## config.mk

```make
export PLATFORM = ihp-sg13g2
export DESIGN_NAME = load_store_unit
export DESIGN_NICKNAME = d
export VERILOG_FILES = /design/src/rtl/load_store_unit.sv
export SDC_FILE = /design/constraint.sdc
export NUM_CORES = 1
export LEC_CHECK = 0
export ABC_AREA = 1
export BUFFER_PORTS_ARGS = -buffer_cell sg13g2_buf_1
export CAP_MARGIN = 20
export CORE_MARGIN = 24
export CORE_UTILIZATION = 48
export DETAILED_ROUTE_END_ITERATION = 16
export HOLD_SLACK_MARGIN = 0.06
export PLACE_DENSITY = 0.85
export SETUP_SLACK_MARGIN = 0.15
export SKIP_CTS_REPAIR_TIMING = 1
export SLEW_MARGIN = 20
export SYNTH_ARGS = -nofsm -noshare
export SYNTH_HDL_FRONTEND = slang
export SYNTH_SLANG_ARGS = --single-unit
```

## constraint.sdc

```tcl
create_clock -name clk -period 1 [get_ports clk]
set_input_delay 0.15 -clock clk [delete_from_list [all_inputs] [get_ports clk]]
set_output_delay 0.15 -clock clk [all_outputs]
set_load 0.02 [all_outputs]
```

## src/rtl/load_store_unit.sv

```systemverilog
// Load/store unit: accepts one memory operation from the ALU, drives a simple
// req/gnt/rvalid memory port and returns an aligned, extended load result.
module load_store_unit #(
   parameter int unsigned MEM_TIMEOUT = 255
) (
   input  logic        clk,
   input  logic        rst_n,
   input  logic        req_valid,
   output logic        req_ready,
   input  logic [5:0]  alu_op,
   input  logic [31:0] addr,
   input  logic [31:0] store_data,
   output logic        mem_req,
   output logic        mem_we,
   output logic [31:0] mem_addr,
   output logic [3:0]  mem_be,
   output logic [31:0] mem_wdata,
   input  logic        mem_gnt,
   input  logic        mem_rvalid,
   input  logic [31:0] mem_rdata,
   output logic        done,
   output logic        err,
   output logic [31:0] load_data
);

   localparam logic [1:0] StIdle = 2'd0;
   localparam logic [1:0] StReq  = 2'd1;
   localparam logic [1:0] StWait = 2'd2;
   localparam logic [1:0] StResp = 2'd3;

   localparam logic [5:0] OpLb  = 6'd1;
   localparam logic [5:0] OpLh  = 6'd2;
   localparam logic [5:0] OpLw  = 6'd3;
   localparam logic [5:0] OpLbu = 6'd5;
   localparam logic [5:0] OpLhu = 6'd6;
   localparam logic [5:0] OpSb  = 6'd18;
   localparam logic [5:0] OpSh  = 6'd19;
   localparam logic [5:0] OpSw  = 6'd20;

   // Counter only needs to hold 0 .. MEM_TIMEOUT-1; the terminal value is detected one early.
   localparam int unsigned CntW = (MEM_TIMEOUT < 2) ? 1 : $clog2(MEM_TIMEOUT);
   localparam logic [CntW-1:0] CntLast = CntW'(MEM_TIMEOUT - 1);

   logic [1:0]      state_q, state_d;
   logic [CntW-1:0] cnt_q, cnt_d;
   logic [5:0]      op_q, op_d;
   logic [1:0]      ofs_q, ofs_d;
   logic            store_q, store_d;
   logic            misal_q, misal_d;
   logic            err_q, err_d;
   logic            mem_we_q, mem_we_d;
   logic [31:0]     mem_addr_q, mem_addr_d;
   logic [3:0]      mem_be_q, mem_be_d;
   logic [31:0]     mem_wdata_q, mem_wdata_d;
   logic [31:0]     load_data_q, load_data_d;

   logic            dec_valid;
   logic            dec_store;
   logic            dec_misal;
   logic [3:0]      dec_be;
   logic [31:0]     dec_wdata;
   logic [31:0]     lane;
   logic [31:0]     ext_data;
   logic            cnt_expired;

   // Decode the incoming operation: legality, alignment, byte enables and lane replication.
   always_comb begin
      dec_valid = 1'b1;
      dec_store = 1'b0;
      dec_misal = 1'b0;
      dec_be    = 4'b1111;
      dec_wdata = store_data;
      case (alu_op)
         OpLb, OpLbu: ;
         OpLh, OpLhu: dec_misal = addr[0];
         OpLw:        dec_misal = |addr[1:0];
         OpSb: begin
            dec_store = 1'b1;
            dec_be    = 4'b0001 << addr[1:0];
            dec_wdata = {4{store_data[7:0]}};
         end
         OpSh: begin
            dec_store = 1'b1;
            dec_misal = addr[0];
            dec_be    = addr[1] ? 4'b1100 : 4'b0011;
            dec_wdata = {2{store_data[15:0]}};
         end
         OpSw: begin
            dec_store = 1'b1;
            dec_misal = |addr[1:0];
         end
         default: dec_valid = 1'b0;
      endcase
   end

   // Shift the addressed lane down and extend it according to the latched load type.
   always_comb begin
      lane = mem_rdata >> {ofs_q, 3'b000};
      case (op_q)
         OpLb:    ext_data = {{24{lane[7]}}, lane[7:0]};
         OpLbu:   ext_data = {24'h0, lane[7:0]};
         OpLh:    ext_data = {{16{lane[15]}}, lane[15:0]};
         OpLhu:   ext_data = {16'h0, lane[15:0]};
         default: ext_data = mem_rdata;
      endcase
   end

   // Next-state logic for the access FSM, wait counter and latched request fields.
   always_comb begin
      state_d     = state_q;
      cnt_d       = cnt_q;
      op_d        = op_q;
      ofs_d       = ofs_q;
      store_d     = store_q;
      misal_d     = misal_q;
      err_d       = err_q;
      mem_we_d    = mem_we_q;
      mem_addr_d  = mem_addr_q;
      mem_be_d    = mem_be_q;
      mem_wdata_d = mem_wdata_q;
      load_data_d = load_data_q;
      cnt_expired = (cnt_q == CntLast);
      case (state_q)
         StIdle: begin
            if (req_valid && dec_valid) begin
               state_d     = StReq;
               cnt_d       = '0;
               op_d        = alu_op;
               ofs_d       = addr[1:0];
               store_d     = dec_store;
               misal_d     = dec_misal;
               err_d       = 1'b0;
               mem_we_d    = dec_store;
               mem_addr_d  = {addr[31:2], 2'b00};
               mem_be_d    = dec_be;
               mem_wdata_d = dec_wdata;
            end
         end
         StReq: begin
            // Misaligned accesses pass through REQ without ever raising mem_req.
            if (misal_q) begin
               state_d = StResp;
               err_d   = 1'b1;
            end else if (mem_gnt) begin
               state_d = store_q ? StResp : StWait;
               cnt_d   = '0;
            end else if (cnt_expired) begin
               state_d = StResp;
               err_d   = 1'b1;
            end else begin
               cnt_d = cnt_q + CntW'(1);
            end
         end
         StWait: begin
            if (mem_rvalid) begin
               state_d     = StResp;
               load_data_d = ext_data;
            end else if (cnt_expired) begin
               state_d = StResp;
               err_d   = 1'b1;
            end else begin
               cnt_d = cnt_q + CntW'(1);
            end
         end
         default: begin
            state_d = StIdle;
            err_d   = 1'b0;
         end
      endcase
   end

   // State registers with synchronous active-low reset.
   always_ff @(posedge clk) begin
      if (!rst_n) begin
         state_q     <= StIdle;
         cnt_q       <= '0;
         op_q        <= '0;
         ofs_q       <= '0;
         store_q     <= 1'b0;
         misal_q     <= 1'b0;
         err_q       <= 1'b0;
         mem_we_q    <= 1'b0;
         mem_addr_q  <= '0;
         mem_be_q    <= '0;
         mem_wdata_q <= '0;
         load_data_q <= '0;
      end else begin
         state_q     <= state_d;
         cnt_q       <= cnt_d;
         op_q        <= op_d;
         ofs_q       <= ofs_d;
         store_q     <= store_d;
         misal_q     <= misal_d;
         err_q       <= err_d;
         mem_we_q    <= mem_we_d;
         mem_addr_q  <= mem_addr_d;
         mem_be_q    <= mem_be_d;
         mem_wdata_q <= mem_wdata_d;
         load_data_q <= load_data_d;
      end
   end

   // Outputs decoded from the current state and latched fields.
   always_comb begin
      req_ready = (state_q == StIdle);
      mem_req   = (state_q == StReq) && !misal_q;
      done      = (state_q == StResp);
      err       = (state_q == StResp) && err_q;
      mem_we    = mem_we_q;
      mem_addr  = mem_addr_q;
      mem_be    = mem_be_q;
      mem_wdata = mem_wdata_q;
      load_data = load_data_q;
   end

endmodule
```

==> impl_results.md, run 1 <==
- Vias in the first global route: 6791
- Htree depth: 5
- Die Height: 203 µm
- Drt total wl: 50.1 mm
- Setup ws final: -0.270 ns
- Final Max Tran Viols: 0
- DRT Pass-1 Iters: 5
- Via Count: 9031
- DR DRC count: 0
- GRT overflow: 0
- Boundary Pins: 212
- First-pass GRT wire length: 46.4 mm
- Most common cell after layout, fill and taps aside: buf_1
- Via-to-Cell Ratio: 6.66
- Lkg Pwr: 448 nW
- Number of setup violations in the final report: 123
- CTS max path bufs: 3
- Fin crit share: 1.27
- RSZ-0062 raised after global routing: yes
- First DRT Iteration DRCs: 1098
- Kind of critical path: flip-flop to flip-flop
- Post-Syn Area: 0.0115 mm²
- FP Rows: 40
- Clock skew: 0.00956 ns
- Crit Path Max Fanout: 4
- Sink Count: 119
- Syn_area_per_cell: 14.7 µm²
- Nets: 1456
- VDD IR max: 14.4 mV
- DP HPWL: 25.1 mm
- Max-fanout violation count: 1
- Routability Congestion: 0.628
- Worst path cell trace: buf_8 > nand2_2 > o21ai_1 > buf_1 > buf_2 > nand2_2 > nor2b_1 > nand3_1 > a21oi_1
- Fin Hold WS: 0.0663 ns
- CP bufs+invs: 3
- Ratio of cells with drive above 1 in the final layout: 0.363
- Clk Latency, worst-skew pair: 0.38 ns
- Most frequent cells in the layout: buf_1 (184), buf_8 (164), o21ai_1 (123)
- Total of max-cap violations: 0
- Status: complete, but fails checks
- Routed length per instance: 36.9 µm
- Overall routing resource usage: 0.0979
- Final Util: 0.908
- Slew headroom: 0.908
- Clock-pin slew on the worst setup and hold paths: 0.03 ns
- Worst slew pin tran: 0.232 ns
- Buffers on Ports: 209
- Max Freq: 787 MHz
- #FFs+latches synth: 119
- Post-route ant nets: 0
- Pwr/cell area: 743 mW/mm²
- Synth-to-Final Area Change: 84.2%
- Critical path endpoint category: flip-flop
- Total CTS buffers: 49
- Ant diodes: 0
- Seq/Total Area, Yosys: 0.506
- CORE AREA: 0.0234 mm²
- CP most frequent cell: nand2_2
- CP peak stage delay: 0.20 ns
- Initial Utilization: 0.493
- Die ar.: 0.0412 mm²
- Setup slack, reg-to-reg: -0.27 ns
- TritonCTS clock tree: done
- WP data arrival: 1.50 ns
- TAP cells: 0
- Class of the worst hold path: primary input to flip-flop
- Worst Path Required: 1.23 ns
- Total power: 15.8 mW
- Cell family with most CP delay: simple AND/OR/NAND/NOR gates
- CP max-delay cell: dfrbpq_2
- Yosys warns: 1
- Fill count: 489
- Setup crit start kind: flip-flop
- Top_reg_cell synth: dfrbpq_1
- Post-synth cell types: 28
- Synth Instances: 785
- Initial antenna violation count: 0
- Largest net degree at the start of global routing: 17
- Die W: 203 µm
- Violated checks: max-fanout violations, negative setup slack
- Root Buffer: buf_8
- Final Critical Period: 1.27 ns
- Final Hold Viols: 0
-- kinds of logic (layout without fill, tap and decap cells) --
group | Yosys count | count (layout) | synth area share
compound gates | 288 | 288 | 0.234
xor+xnor | 2 | 2 | 0.00252
buf+inv | 142 | 594 | 0.0918
flops | 119 | 119 | 0.506
other cells | 2 | 121 | 0.00126
simple gates | 232 | 232 | 0.165
-- per-layer routing --
layer	wire (µm)	up-vias	global-route usage
Metal3	18200	846	0.154
Metal2	24900	4424	0.247
Metal1	-	3736	-
Metal5	130	-	0
Metal4	6900	25	0.000424
-- power by group --
part           total, mW  internal [mW]  switching, mW
clock               6.90           4.77           2.14
sequential          6.85           6.73          0.123
combinational       2.00           1.03          0.976
-- worst paths after layout --
path                                 from                         end  cells after the start
setup reg to reg  state_q[0]$_SDFFE_PN0P_       cnt_q[6]$_SDFFE_PN0P_                      9
setup / recovery  state_q[0]$_SDFFE_PN0P_       cnt_q[6]$_SDFFE_PN0P_                      9
hold / removal              mem_rdata[10]  load_data[10]$_SDFFE_PN0P_                      5
hold reg to reg        err_q$_SDFFE_PN0P_          err_q$_SDFFE_PN0P_                      2
-- through the flow --
step                      worst slack, ns  area, µm²  cells  TNS, ns
after CTS                          -0.296      16600   1268    -6.46
after floorplan                   -0.0898      12700    904    -4.94
after global placement             -0.204      15000   1210   -15.90
after detailed placement           -0.300      15000   1210   -22.29
after global routing               -0.326      21200   1356   -25.23
final                              -0.270      21200   1356   -18.70
-- synth_stat cells, types with 2 or more instances --
cell type | n | area share
a21oi_1 | 145 | 0.11
a21oi_2 | 11 | 0.014
a22oi_1 | 8 | 0.0075
and3_1 | 4 | 0.0044
buf_1 | 27 | 0.017
buf_2 | 20 | 0.016
buf_4 | 6 | 0.0076
buf_8 | 5 | 0.010
dfrbpq_1 | 119 | 0.51
inv_1 | 82 | 0.039
nand2_1 | 65 | 0.041
nand2_2 | 4 | 0.0038
nand2b_1 | 10 | 0.0079
nand3_1 | 31 | 0.024
nand3b_1 | 2 | 0.0022
nand4_1 | 3 | 0.0028
nor2_1 | 75 | 0.047
nor2_2 | 4 | 0.0038
nor2b_1 | 29 | 0.023
nor3_1 | 4 | 0.0032
o21ai_1 | 123 | 0.097
xnor2_1 | 2 | 0.0025
-- state kept, by name, summed over array words and instances (netlist names) --
register and count:
cnt_q 8, err_q 1, load_data 32, mem_addr 30, mem_be 4, mem_wdata 32, mem_we 1, misal_q 1
ofs_q 2, op_q 6, state_q 2
-- layout make-up --
cell class | instances | area, µm² | area share
repair buffers | 452 | 7200 | 0.339
flip-flops and latches | 119 | 6000 | 0.283
multi-input cells | 522 | 5070 | 0.239
clock buffers | 49 | 1500 | 0.0709
tie cells | 121 | 878 | 0.0414
inverters | 84 | 510 | 0.0240
clock inverters | 9 | 49.0 | 0.00231
-- worst min-delay path: stages --
cell,delay (ns)
buf_1,0.06
inv_1,0.06
nor2_2,0.05
nor2_2,0.05
nor2_1,0.04
Power figures use the tool's default switching activity.
==> run 2: changes to the inputs <==
--- a/config.mk
+++ b/config.mk
@@ -5,7 +5,6 @@
 export SDC_FILE = /design/constraint.sdc
 export NUM_CORES = 1
 export LEC_CHECK = 0
-export ABC_AREA = 1
 export BUFFER_PORTS_ARGS = -buffer_cell sg13g2_buf_1
 export CAP_MARGIN = 20
 export CORE_MARGIN = 24
==> run 2 against run 1 <==
  * The flow still finishes with violations (max-fanout violations, negative setup slack)
  * Non-clock buffer count unchanged
  * Wire length down 0.71%
  * Design area is 1.6% lower
  * Fmax fell by 5.5%
  * Critical path type unchanged
  * Largest power group unchanged
==> impl_results.md, run 2 <==
- Crit Path Max Fanout: 7
- Pwr/cell area: 732 mW/mm²
- CTS max path bufs: 3
- TritonCTS clock tree: done
- Sink Count: 119
- Worst Path Required: 1.23 ns
- Synth cell count leaders: nand2_1 (151), dfrbpq_1 (119), a21oi_1 (108)
- Seq/Total Area, Yosys: 0.507
- Max-fanout violation count: 1
- Boundary Pins: 212
- Kind of critical path: flip-flop to flip-flop
- Synth-to-Final Area Change: 81.4%
- Seq pwr share: 0.441
- Setup crit start kind: flip-flop
- First-pass GRT wire length: 45.7 mm
- Share of the synthesized area in the top cell type: 0.507
- RSZ-0062 raised after global routing: yes
- DRT Pass-1 Iters: 5
- Synth area leaders: dfrbpq_1 (51%), nand2_1 (9.5%), a21oi_1 (8.5%)
- Max Freq: 744 MHz
- Clk Latency, worst-skew pair: 0.38 ns
- Final setup TNS: -27.91 ns
- VDD IR max: 28.8 mV
- Clock share of power: 0.452
- CORE AREA: 0.0234 mm²
- #FFs+latches synth: 119
- Nets: 1382
- GRT overflow: 0
- Clock skew: 0.0238 ns
- Placement Cell Area: 0.0147 mm²
- Number of setup violations in the final report: 123
- Via Count: 8446
- Final Critical Period: 1.34 ns
- Setup ws final: -0.343 ns
- DR DRC count: 0
- Die ar.: 0.0411 mm²
- Routed length per instance: 38.8 µm
- Final Cell Area: 0.0209 mm²
- Via-to-Cell Ratio: 6.58
- TAP cells: 0
- Die Height: 203 µm
- Ratio of cells with drive above 1 in the final layout: 0.416
- Overall routing resource usage: 0.0962
- Clock-pin slew on the worst setup and hold paths: 0.03 ns
- Final Max Tran Viols: 0
- Die W: 203 µm
- Area leader, netlist: dfrbpq_1
- Vias in the first global route: 6546
- Violated checks: max-fanout violations, negative setup slack
- WP data arrival: 1.57 ns
- Largest net degree at the start of global routing: 17
- Worst slew pin tran: 0.314 ns
- Initial antenna violation count: 0
- Slew headroom: 0.875
- Post-Syn Area: 0.0115 mm²
- Post-route ant nets: 0
- Fin crit share: 1.34
- Root Buffer: buf_8
- Critical path endpoint category: flip-flop
- Syn_area_per_cell: 16.1 µm²
- Most frequent cells in the layout: buf_1 (193), buf_8 (163), tiehi (119)
- Final Util: 0.893
- Combinational power share: 0.107
- Ant diodes: 0
- Final Hold Viols: 0
- Htree depth: 5
- Drt total wl: 49.7 mm
- Lkg Pwr: 463 nW
- Most common cell after layout, fill and taps aside: buf_1
- Switching share of power: 0.198
- Routability Congestion: 0.609
- Buffers on Ports: 209
- Top_reg_cell synth: dfrbpq_1
- Pint: 12.2 mW
- Total of max-cap violations: 0
- First DRT Iteration DRCs: 962
- Class of the worst hold path: primary input to flip-flop
- FP Rows: 40
- Yosys warns: 1
- Post-synth cell types: 34
- Synth Instances: 716
- Status: complete, but fails checks
- Top-count cell post-synth: nand2_1
- Initial Utilization: 0.492
- Total CTS buffers: 49
- Net Switching: 3.03 mW
- Fin Hold WS: 0.0760 ns
- DP HPWL: 24.0 mm
- Post-Place Setup Slack: -0.249 ns
[run 2: cell type report]
class / instances / area, µm²
timing repair buffer: 452 / 6720
multi-input combinational: 520 / 5650
inverter: 12 / 65.3
clock inverter: 9 / 49.0
fill: 487 / 2500
tie: 121 / 878
clock buffer: 50 / 1510
sequential: 119 / 6000
[run 2: worst paths after layout]
check | startpoint | endpoint | slack, ns | cells past startpoint
min reg2reg | mem_wdata[30]$_SDFFE_PN0P_ | mem_wdata[30]$_SDFFE_PN0P_ | 0.30 | 2
max | state_q[1]$_SDFFE_PN0P_ | cnt_q[3]$_SDFFE_PN0P_ | -0.34 | 8
max reg2reg | state_q[1]$_SDFFE_PN0P_ | cnt_q[3]$_SDFFE_PN0P_ | -0.34 | 8
min | mem_rdata[31] | load_data[31]$_SDFFE_PN0P_ | 0.08 | 4
[run 2: worst max-delay path, cell delays in order (launching register included)]
cell	delay [ns]
dfrbpq_2	0.21
buf_8	0.09
buf_1	0.09
nor2b_1	0.21
a22oi_1	0.13
buf_4	0.12
nor2_1	0.09
o21ai_1	0.11
a21oi_1	0.15
[run 2: per-stage QoR]
stage | instances | power [mW]
3_3_place_gp | 1122 | 7.60
6_report | 1283 | 15.3
5_1_grt | 1283 | 15.6
3_5_place_dp | 1122 | 7.62
2_1_floorplan | 835 | 7.25
4_1_cts | 1181 | 14.3
[run 2: kinds of logic after synthesis]
kind of cell,after synthesis,share of synthesized area
flip-flops,119,0.507
AO/OA/AOI/OAI,200,0.168
multiplexers,27,0.0445
AND/OR/NAND/NOR,293,0.207
other,2,0.00126
buffers and inverters,75,0.0719
[run 2: power groups by stage]
stage	logic, mW	clock network, mW	registers, mW
floorplan	0.484	0	6.77
global placement	0.884	0	6.71
detailed placement	0.901	0	6.72
CTS	0.911	6.68	6.67
global route	1.71	7.13	6.75
finish	1.63	6.90	6.75
[run 2: per-layer routing]
metal | wire length (µm) | vias up | GRT usage
Metal5 | 140 | - | 0
Metal4 | 6870 | 20 | 0.00127
Metal3 | 18900 | 812 | 0.152
Metal2 | 23800 | 4074 | 0.241
Metal1 | - | 3540 | -
